**src/rtl/pri_arbiter_8.sv**
```systemverilog
// pri_arbiter_8: 8-requester arbiter with fixed-priority or round-robin selection,
// grant hold until release, and a hold limit that forces rotation.
module pri_arbiter_8 #(
    parameter int MAX_HOLD = 16,
    parameter int CNT_W    = 8
) (
    input  logic       clk,
    input  logic       rst_n,
    input  logic       mode,
    input  logic [7:0] req,
    output logic [7:0] gnt,
    output logic [2:0] gnt_id,
    output logic       gnt_valid,
    output logic       timeout
);

    typedef enum logic {
        IDLE  = 1'b0,
        GRANT = 1'b1
    } state_e;

    state_e             state_q, state_d;
    logic [2:0]         gnt_id_q, gnt_id_d;
    logic [7:0]         gnt_q, gnt_d;
    logic               gnt_valid_q, gnt_valid_d;
    logic               timeout_q, timeout_d;
    logic [CNT_W-1:0]   hold_cnt_q, hold_cnt_d;
    logic [2:0]         rr_start_q, rr_start_d;

    logic               holder_req;
    logic               at_limit;
    logic [2:0]         rr_next;
    logic [2:0]         search_start;
    logic [7:0]         eligible;
    logic [3:0]         pick;

    // Returns {found, index}. Fixed mode favours the highest bit; round-robin
    // favours start, start-1, ... wrapping mod 8.
    function automatic logic [3:0] arbitrate(input logic [7:0] r,
                                             input logic       md,
                                             input logic [2:0] start);
        logic [3:0] res;
        logic [2:0] idx;
        res = 4'd0;
        idx = 3'd0;
        if (!md) begin
            for (int i = 0; i < 8; i++) begin
                if (r[i]) res = {1'b1, 3'(i)};
            end
        end else begin
            for (int k = 7; k >= 0; k--) begin
                idx = start - 3'(k);
                if (r[idx]) res = {1'b1, idx};
            end
        end
        return res;
    endfunction

    assign holder_req = req[gnt_id_q];
    assign at_limit   = (hold_cnt_q >= CNT_W'(MAX_HOLD));
    assign rr_next    = gnt_id_q - 3'd1;

    // The round-robin pointer moves past the outgoing holder before the
    // same-edge re-arbitration, so the next search starts just below it.
    always_comb begin
        // NOTE: every signal written here gets a default first so no latch is inferred.
        eligible     = req;
        search_start = rr_start_q;
        if (state_q == GRANT) begin
            search_start = rr_next;
            if (holder_req) eligible = req & ~(8'd1 << gnt_id_q);
        end
    end

    assign pick = arbitrate(eligible, mode, search_start);

    always_comb begin
        state_d    = state_q;
        gnt_id_d   = gnt_id_q;
        hold_cnt_d = hold_cnt_q;
        rr_start_d = rr_start_q;
        timeout_d  = 1'b0;

        case (state_q)
            IDLE: begin
                if (pick[3]) begin
                    state_d    = GRANT;
                    gnt_id_d   = pick[2:0];
                    hold_cnt_d = CNT_W'(1);
                end
            end
            GRANT: begin
                if (holder_req && !at_limit) begin
                    hold_cnt_d = hold_cnt_q + CNT_W'(1);
                end else begin
                    rr_start_d = rr_next;
                    timeout_d  = holder_req;
                    if (pick[3]) begin
                        gnt_id_d   = pick[2:0];
                        hold_cnt_d = CNT_W'(1);
                    end else begin
                        state_d    = IDLE;
                        gnt_id_d   = 3'd0;
                        hold_cnt_d = '0;
                    end
                end
            end
            default: begin
                state_d = IDLE;
            end
        endcase

        gnt_valid_d = (state_d == GRANT);
        gnt_d       = gnt_valid_d ? (8'd1 << gnt_id_d) : 8'd0;
    end

    // NOTE: sequential state uses non-blocking assignments so all flops update together.
    always_ff @(posedge clk or negedge rst_n) begin
        if (!rst_n) begin
            state_q     <= IDLE;
            gnt_id_q    <= 3'd0;
            gnt_q       <= 8'd0;
            gnt_valid_q <= 1'b0;
            timeout_q   <= 1'b0;
            hold_cnt_q  <= '0;
            rr_start_q  <= 3'd7;
        end else begin
            state_q     <= state_d;
            gnt_id_q    <= gnt_id_d;
            gnt_q       <= gnt_d;
            gnt_valid_q <= gnt_valid_d;
            timeout_q   <= timeout_d;
            hold_cnt_q  <= hold_cnt_d;
            rr_start_q  <= rr_start_d;
        end
    end

    assign gnt       = gnt_q;
    assign gnt_id    = gnt_id_q;
    assign gnt_valid = gnt_valid_q;
    assign timeout   = timeout_q;

endmodule
```
**config.mk**
```make
export PLATFORM = ihp-sg13g2
export DESIGN_NAME = pri_arbiter_8
export DESIGN_NICKNAME = d
export VERILOG_FILES = /design/src/rtl/pri_arbiter_8.sv
export SDC_FILE = /design/constraint.sdc
export NUM_CORES = 1
export LEC_CHECK = 0
export BUFFER_PORTS_ARGS = -buffer_cell sg13g2_buf_2
export CAP_MARGIN = 15
export CORE_MARGIN = 18
export CORE_UTILIZATION = 30
export DETAILED_ROUTE_END_ITERATION = 8
export GPL_ROUTABILITY_DRIVEN = 0
export PLACE_DENSITY = 0.52
export SLEW_MARGIN = 20
export SYNTH_ARGS = -nofsm -noshare
export SYNTH_HDL_FRONTEND = slang
export SYNTH_SLANG_ARGS = --single-unit
```
**constraint.sdc**
```tcl
create_clock -name clk -period 2.3 [get_ports clk]
set_input_delay 0.23 -clock clk [delete_from_list [all_inputs] [get_ports clk]]
set_output_delay 0.23 -clock clk [all_outputs]
set_load 0.01 [all_outputs]
```
=== Word level (Yosys, flattened, before mapping) ===
Index checks and enable logic that the tools add are counted.

* Flip-flop bits (word level): 24
* Logic and storage cells: 87

* $add $sub $neg: 9
* Equality and inequality tests: 1
* Mux-type cells: 52
* Order comparisons: 10
* Shifts and indexed selects: 2
* Bitwise operators: 4
* Reductions and logical operators: 3

{| class="wikitable"
|+ Operators by type and width
! cell !! number
|-
| $mux W4 || 17
|-
| $mux W8 || 5
|-
| $lt A3 B4 Y1 const B || 9
|-
| $bmux W1 S3 || 9
|-
| $pmux W8 S2 || 1
|-
| $shl A1 B3 Y8 const A || 2
|-
| $mux W1 || 14
|-
| $mux W3 || 4
|-
| $sub A3 B3 Y3 const B || 4
|-
| $add A8 B1 Y8 const B || 1
|-
| $and A8 B8 Y8 || 1
|-
| $ge A8 B5 Y1 const B || 1
|-
| $not A8 Y8 || 1
|-
| $pmux W3 S2 || 1
|-
| $sub A3 B1 Y3 const B || 2
|-
| $sub A3 B2 Y3 const B || 2
|-
| $ne A2 B2 Y1 const B || 1
|-
| $not A1 Y1 || 2
|-
| $pmux W1 S2 || 1
|-
| $reduce_and A2 Y1 || 1
|-
| $logic_and A1 B1 Y1 || 1
|-
| $logic_not A1 Y1 || 1
|}

=== Logic depth before layout (Yosys ltp) ===
Gate-level depths: netlist of run 1.

* Depth in word-level cells: 21
* Depth in mapped cells: 14

=== Worst setup path after synthesis of run 1 ===
OpenSTA, ideal clock, no wires.

* Kind: reg-to-reg
* From: reg gnt_id_q[0] (netlist: gnt_id[0])
* To: reg gnt_q[7] (netlist: gnt[7])
* Stages on the path, launching flop included: 13
* Period minus slack after synthesis: 1.836 ns
* Data required time: 2.176 ns
* Setup slack: 0.464 ns
* Arrival time: 1.712 ns
* Cell sequence: dfrbpq_1 > buf_16 > xnor2_1 > a21o_2 > buf_8 > mux2_1 > mux4_1 > a221oi_1 > a221oi_1 > a221oi_1 > a21o_1 > buf_2 > nor2b_1

* Cells in the longest elaborated chain, start to end: 21
* Elaborated cells between the ends (all ways): 59

{| class="wikitable"
|+ Ends and longest elaborated chain
! item !! line !! source
|-
| from (decl) || 23 || <nowiki>logic [2:0] gnt_id_q, gnt_id_d;</nowiki>
|-
| from (signal assigned) || 129 || <nowiki>gnt_id_q <= gnt_id_d;</nowiki>
|-
| parallel branches: the longest is 18 deep, another holds $sub A3 B1 Y3 || - ||
|-
| $pmux W3 S2 * || 84 || <nowiki>case (state_q)</nowiki>
|-
| named net gnt_id_d[1] || 23 ||
|-
| $shl A1 B3 Y8 * || 114 || <nowiki>gnt_d = gnt_valid_d ? (8'd1 << gnt_id_d) : 8'd0;</nowiki>
|-
| $mux W8 * || 114 ||
|-
| named net gnt_d[7] || 24 || <nowiki>logic [7:0] gnt_q, gnt_d;</nowiki>
|-
| to (signal assigned) || 130 || <nowiki>gnt_q <= gnt_d;</nowiki>
|-
| to (decl) || 24 ||
|}

Mark *: on every way through the listed nets, which the timed path passes. The select of a mux whose other input is x is not followed.
A chain may end at the register's enable or synchronous reset.

=== Final worst setup path of run 1 ===
* From: reg gnt_id_q[0] (netlist: gnt_id[0])
* To: reg gnt_q[6] (netlist: gnt[6])

* Cells in the longest elaborated chain, start to end: 21
* Elaborated cells between the ends (all ways): 59

{| class="wikitable"
|+ Ends and longest elaborated chain
! item !! line
|-
| parallel branches: the longest is 20 deep, another holds $sub A3 B1 Y3 || -
|-
| $mux W8 * || 114
|-
| named net gnt_d[6] || 24
|}

Marked as above.

==> qor.csv, run 1 <==
stage,metric,value,unit
run_status,status,finished clean,
worst_setup_path,r2r_end,gnt[6],
global_routing,grt_pass1_vias,3103,
route,antenna_left,0,
sta,final.period_utilization,91.3,%
route,post_drt_wl_per_cell,28.0,um
floorplanning,initial_core_util,30.5,%
synthesis,synth_area_per_cell,13.2,um^2
synthesis,ys.flop_type,dfrbpq_1,
finish,layout-drive-gt1-share,12.0,%
finish,fill_cells,1170,
route,wl_metal2,6130,um
finish,fin_area,5390,um^2
pwr,pwr_density_cell,711,nW/um^2
clocking,clk-insertion-delay-late,0.19,ns
sta,grt_setup_unrepaired,no,
sta,max_freq,0.476,GHz
floorplanning,die_h,166,um
sta,slew_viol_final,0,
sta,fin_crit,2.10,ns
worst_hold_path,hp-class,input pin to async pin,
sta,hold-worst-slack,0.274,ns
place,place_area,5270,um^2
clocking,clockRootBuffer,buf_4,
floorplanning,dieWidth,166,um
worst_setup_path,cp-end-kind,register,
sta,tns,0,ns
finish,area_growth,5.62,%
synthesis,yosysTopAreaCell,dfrbpq_1,
clocking,cts.sinks,21,
floorplanning,die-area,27700,um^2
clocking,cts_hold_buf,0,
route,firstDrtPassIters,4,
worst_setup_path,crit_chain,buf_2 > nor2_2 > xnor2_1 > a21oi_2 > buf_4 > mux2_2 > buf_1 > buf_1 > a21oi_1 > nand2_1 > nand3_1 > a221oi_1 > a21o_1 > buf_1 > nor2b_1,
place,dp.cells,448,
floorplanning,placementRows,34,
worst_setup_path,critical_path_required,2.36,ns
global_routing,grt_first_pass_wirelength,19900,um
pwr,leakage,723,nW
place,hpwl,10700,um
route,vias_per_cell,6.71,
route,wl_metal3,5820,um
floorplanning,core-area,16700,um^2
worst_setup_path,path_class,register to register,
synthesis,syn-instance-count,386,
finish,multi_input_area,3330,um^2
synthesis,synth-warning-count,1,
worst_setup_path,critPathMostFrequentCell,buf_1,
route,wirelength,12800,um
clocking,cts_tree,done,
place,port_buffers,23,
pwr,vdd_drop_max,5190,uV
worst_setup_path,path_max_fanout,8,
sta,slew_headroom,90.1,%
worst_setup_path,crit_slowest_cell,dfrbpq_2,
flow_run,drv_cap,0,
clocking,clockBufferDepth,2,
sta,fin_skew,0.00425,ns
finish,instances_no_fill,458,
floorplanning,io_pins,24,
synthesis,synth_top_cell_area_share,20.2,%
finish,nNetsFinal,468,
synthesis,syn_area,5100,um^2
route,drc_errors,0,
sta,hold_viol,0,
worst_setup_path,start_kind,register,
finish,diodes,0,
worst_setup_path,r2r_start,gnt_id[0],
global_routing,grt.overflow.total,0,
synthesis,synth_fp_nets,397,
synthesis,ys_top_cells_by_count,"nand2_1, o21ai_1, nor2_1",
finish,seq_area,1030,um^2
worst_setup_path,max_stage_delay,0.24,ns
sta,finalSetupViolCount,0,
synthesis,ys_seq_elements,21,
clocking,cts_made_buffers,5,
clocking,path_clk_slew,0.04,ns
sta,worstMarginPinSlew,0.249,ns
sta,drv_fanout,0,
place,place_ws,0.170,ns
worst_setup_path,critPathArrivalTime,2.16,ns
synthesis,yosys.cell_types.count,38,
clocking,h-tree-depth,2,
global_routing,grt_max_degree,9,
global_routing,grt_usage,6.13,%
sta,postLayoutSetupSlackWorst,0.200,ns
synthesis,netlist_top_cells_area,"dfrbpq_1, buf_16, o21ai_1",
worst_setup_path,reg2reg_depth,15,
floorplanning,tap_cells,0,
global_routing,antenna_found_initial,0,
route,wl_metal4,815,um
synthesis,synth_seq_area_share,20.2,%
route,drt_iter0_drc,220,
worst_setup_path,rrSetupSlack,0.20,ns
route,vias,3074,
[cells in the final DEF, fill, tap and decap left out, types with 14 or more instances in the layout]
| cell type | netlist | final |
|---|---|---|
| inv_1 | 14 | 17 |
| or2_1 | 14 | 14 |
| buf_1 | 15 | 65 |
| a22oi_1 | 18 | 18 |
| dfrbpq_1 | 21 | 18 |
| buf_2 | 8 | 32 |
| nor2_1 | 30 | 30 |
| a21oi_1 | 29 | 29 |
| nor2b_1 | 15 | 15 |
| nand2_1 | 33 | 33 |
| o21ai_1 | 33 | 33 |
| and2_1 | 22 | 22 |
| nand3_1 | 17 | 17 |
| mux2_1 | 16 | 14 |
[layer usage]
layer	global-route usage [%]	part of all wire [%]	up-vias
Metal2	14.9	48	1427
Metal3	9.78	45	113
Metal5	0	0.32	-
Metal4	0.475	6.4	4
Metal1	-	-	1530
[flip-flops by register name, summed over array words and instances (netlist names)]
signal,count
gnt_valid,1
timeout,1
gnt,8
rr_start_q,3
hold_cnt_q,5
gnt_id,3
[through the flow]
stage                     total power [mW]  util (%)
after global routing                  4.15      32.2
after CTS                             3.77      32.0
after global placement                3.60      31.5
after detailed placement              3.60      31.5
after floorplan                       3.03         -
final                                 3.83      32.2
[how the worst max path moves through the flow]
| stage | from | endpoint | slack [ns] | cells after the start |
|---|---|---|---|---|
| 3_5_place_dp | gnt_id[0] | gnt[6] | 0.17 | 12 |
| 6_report | gnt_id[0] | gnt[6] | 0.20 | 15 |
| 3_3_place_gp | gnt_id[0] | gnt[6] | 0.19 | 12 |
| 4_1_cts | gnt_id[0] | gnt[6] | 0.12 | 12 |
| 2_1_floorplan | gnt_id[0] | gnt[7] | 0.46 | 12 |
| 5_1_grt | gnt_id[0] | gnt[6] | 0.02 | 15 |
[power breakdown]
group / internal [mW] / total, mW / switching, mW
Clock: 0.0839 / 0.164 / 0.0794
Sequential: 0.699 / 0.779 / 0.0801
Combinational: 1.32 / 2.89 / 1.57
[what timing repair did]
item / CTS / global route
setup buffers: 0 / 2
gates resized for setup: 0 / 6
setup endpoints to repair: 0 / 6
[logic make-up (layout without fill, tap and decap cells)]
group,count (synthesis),in the layout,synth area share (%)
AND/OR/NAND/NOR,181,181,31.9
AO/OA/AOI/OAI,106,106,21.8
buffers and inverters,53,125,14.7
multiplexers,23,23,10.9
flip-flops,21,21,20.2
XOR/XNOR,2,2,0.569
[cell type report]
type                            instances  share of cell area [%]
Sequential cell                        21                    19.2
Inverter                               15                    1.55
Timing Repair Buffer                  102                    15.8
Clock inverter                          3                   0.303
Clock buffer                            5                    1.35
Multi-Input combinational cell        312                    61.8
[critical path: cells and delay by family (launching register included)]
family / cells / cell delay (ns)
xor gates and xnor gates: 1 / 0.14
buffers and inverters: 5 / 0.58
AOI/OAI and AO/OA: 4 / 0.58
muxes: 1 / 0.13
DFF: 1 / 0.24
and+or+nand+nor: 4 / 0.31
Note: power is estimated with default switching activity, not from simulation.
==> run 2: changes to the inputs <==
--- a/config.mk
+++ b/config.mk
@@ -5,13 +5,14 @@
 export SDC_FILE = /design/constraint.sdc
 export NUM_CORES = 1
 export LEC_CHECK = 0
+export ABC_AREA = 1
 export BUFFER_PORTS_ARGS = -buffer_cell sg13g2_buf_2
 export CAP_MARGIN = 15
 export CORE_MARGIN = 18
-export CORE_UTILIZATION = 30
+export CORE_UTILIZATION = 52
 export DETAILED_ROUTE_END_ITERATION = 8
 export GPL_ROUTABILITY_DRIVEN = 0
-export PLACE_DENSITY = 0.52
+export PLACE_DENSITY = 0.8
 export SLEW_MARGIN = 20
 export SYNTH_ARGS = -nofsm -noshare
 export SYNTH_HDL_FRONTEND = slang
==> run 2 against run 1 <==
First-iteration DRC count fell by 42%. Cell count fell by 26%. Core utilization rose by 26 points. Flip-flop and latch count did not move. Wire length fell by 51%. Sequential share of layout area rose by 8.6 points. Count of clock-buffer cells in the layout did not move. Via count fell by 37%. Register-to-register slack improved by 0.11 ns. Synthesized cell count fell by 22%. Critical path depth rose by 6. Critical endpoint is now gnt[3].
==> qor.csv, run 2 <==
stage,metric,value,unit,change
run_status,status,finished clean,,unchanged
route,vias,1923,,was 3074
finish,instances_no_fill,338,,was 458
worst_setup_path,path_max_fanout,8,,unchanged
synthesis,ys_top_cells_by_count,"nand2_1, inv_1, nand3_1",,"was nand2_1, o21ai_1, nor2_1"
clocking,cts_hold_buf,0,,unchanged
worst_setup_path,rrSetupSlack,0.31,ns,was 0.20 ns
synthesis,syn_area,3390,um^2,was 5100 um^2
floorplanning,tap_cells,0,,unchanged
floorplanning,initial_core_util,53.3,%,was 30.5%
synthesis,synth_seq_area_share,30.4,%,was 20.2%
floorplanning,io_pins,24,,unchanged
sta,drv_fanout,0,,unchanged
synthesis,synth-warning-count,1,,unchanged
place,hpwl,5170,um,was 10700 um
sta,hold_viol,0,,unchanged
finish,largest_reg_flops,8,,unchanged
sta,fin_skew,0.00368,ns,was 0.00425 ns
synthesis,synth_area_per_cell,11.3,um^2,was 13.2 um^2
finish,layout-drive-gt1-share,19.8,%,was 12.0%
worst_setup_path,r2r_start,gnt_id[0],,unchanged
place,dp.cells,329,,was 448
sta,final.period_utilization,86.7,%,was 91.3%
synthesis,synth_top_cell_area_share,30.4,%,was 20.2%
synthesis,yosysTopAreaCell,dfrbpq_1,,unchanged
clocking,clk-insertion-delay-late,0.19,ns,about the same
route,wirelength,6280,um,was 12800 um
floorplanning,core-area,6360,um^2,was 16700 um^2
route,vias_per_cell,5.69,,was 6.71
floorplanning,die_h,117,um,was 166 um
synthesis,syn-instance-count,301,,was 386
global_routing,grt.overflow.total,0,,unchanged
worst_hold_path,hp-class,input pin to async pin,,unchanged
floorplanning,placementRows,21,,was 34
finish,mostFrequentLayoutCells,"nand2_1, inv_1, nand3_1",,"was buf_1, nand2_1, o21ai_1"
worst_setup_path,start_kind,register,,unchanged
worst_setup_path,r2r_end,gnt[3],,was gnt[6]
synthesis,ys_seq_elements,21,,unchanged
route,firstDrtPassIters,4,,unchanged
global_routing,grt_usage,6.71,%,was 6.13%
flow_run,drv_cap,0,,unchanged
synthesis,netlist_top_cells_area,"dfrbpq_1, nand2_1, nand3_1",,"was dfrbpq_1, buf_16, o21ai_1"
route,post_drt_wl_per_cell,18.6,um,was 28.0 um
clocking,clockRootBuffer,buf_4,,unchanged
worst_setup_path,cp-end-kind,register,,unchanged
sta,finalSetupViolCount,0,,unchanged
finish,diodes,0,,unchanged
route,drc_errors,0,,unchanged
sta,slew_headroom,88.4,%,was 90.1%
worst_setup_path,critical_path_required,2.36,ns,about the same
clocking,clockBufferDepth,2,,unchanged
clocking,cts.sinks,21,,unchanged
synthesis,ys.flop_type,dfrbpq_1,,unchanged
synthesis,synth.most_common_cell,nand2_1,,
sta,grt_setup_unrepaired,no,,unchanged
finish,mostFrequentLayoutCell,nand2_1,,was buf_1
clocking,cts_made_buffers,5,,unchanged
sta,max_freq,0.502,GHz,was 0.476 GHz
synthesis,synth_fp_nets,312,,was 397
sta,tns,0,ns,unchanged
global_routing,grt_pass1_vias,1864,,was 3103
clocking,path_clk_slew,0.04,ns,about the same
sta,worstMarginPinSlew,0.292,ns,was 0.249 ns
finish,final_util,58.3,%,was 32.2%
clocking,cts_tree,done,,unchanged
floorplanning,dieWidth,117,um,was 166 um
worst_setup_path,reg2reg_depth,21,,was 15
synthesis,yosys.cell_types.count,28,,was 38
place,port_buffers,23,,unchanged
sta,hold-worst-slack,0.205,ns,was 0.274 ns
global_routing,grt_max_degree,9,,unchanged
finish,area_growth,9.53,%,was 5.62%
sta,fin_crit,1.99,ns,was 2.10 ns
sta,slew_viol_final,0,,unchanged
global_routing,grt_first_pass_wirelength,10700,um,was 19900 um
global_routing,antenna_found_initial,0,,unchanged
floorplanning,die-area,13600,um^2,was 27700 um^2
worst_setup_path,path_class,register to register,,unchanged
route,antenna_left,0,,unchanged
route,drt_iter0_drc,128,,was 220
clocking,h-tree-depth,2,,unchanged
worst_setup_path,critPathArrivalTime,2.06,ns,was 2.16 ns
finish,nNetsFinal,348,,was 468
[run 2: cell count changes after synthesis, sizes merged, moves of 10 or more]
cell and delta:
a21o -14, a221oi -10, or2 -14, nand3 +10, nor2b -11, a22oi -14
inv +19, o21ai -20, nand2 +96, buf -35, and2 -20, a21oi -10
nor2 -10, mux2 -16
[run 2: how the worst max path moves through the flow]
| stage | start | to | slack (ns) | depth (start not counted) |
|---|---|---|---|---|
| after floorplan | gnt_id[0] | gnt[3] | 0.64 | 21 |
| after global placement | gnt_valid | gnt[0] | 0.30 | 21 |
| after detailed placement | gnt_valid | gnt[3] | 0.26 | 19 |
| after CTS | gnt_valid | gnt[3] | 0.23 | 19 |
| after global routing | gnt_id[0] | gnt[3] | 0.03 | 22 |
| final | gnt_id[0] | gnt[3] | 0.31 | 21 |
[run 2: kinds of logic after synthesis]
| logic type | count (synthesis) | synth area share, % |
|---|---|---|
| simple gates | 200 | 49.0 |
| compound gates | 38 | 10.9 |
| buf+inv | 37 | 7.60 |
| flops | 21 | 30.4 |
| xor+xnor | 5 | 2.14 |
[run 2: repair_timing]
item	CTS	global route
setup buffers	0	1
gates resized for setup	0	2
setup endpoints to repair	0	6
[run 2: stage by stage]
| step | cell area, um^2 | setup WS (ns) |
|---|---|---|
| finish | 3710 | 0.306 |
| global route | 3710 | 0.0316 |
| global placement | 3610 | 0.302 |
| detailed placement | 3610 | 0.264 |
| floorplan | 3390 | 0.637 |
| CTS | 3700 | 0.228 |
[run 2: area by class of cell]
| cell class | count | area, um^2 |
|---|---|---|
| clock buffer | 5 | 72.6 |
| clock inverter | 3 | 16.3 |
| fill | 411 | 2650 |
| inverter | 34 | 210 |
| multi-input combinational | 243 | 2110 |
| sequential | 21 | 1030 |
| timing repair buffer | 32 | 276 |
[run 2: critical path, cell delays in order, from the launching register on]
cell and delay [ns]:
dfrbpq_1 0.27, inv_4 0.08, nand2_1 0.07, nand2_2 0.09
nand3_1 0.26, nand2_2 0.16, inv_2 0.07, nand2_2 0.04
nand2_2 0.06, nand2_1 0.05, inv_2 0.04, nor2_2 0.09
nand2_1 0.08, nand2_1 0.04, nand2_1 0.05, nand2_1 0.04
nand3_1 0.08, nand2_1 0.07, nand2_1 0.07, nand2b_2 0.07
nand2_2 0.06, nor2_1 0.06
[run 2: per-layer routing]
metal	GRT usage, %	wire [um]
Metal5	0	0
Metal4	0	150
Metal3	9.04	2370
Metal2	19.2	3760
Power of run 2 is left out: the tool's default activity adds up to more than one toggle a clock period on the data nets, which glitch-free logic cannot reach.
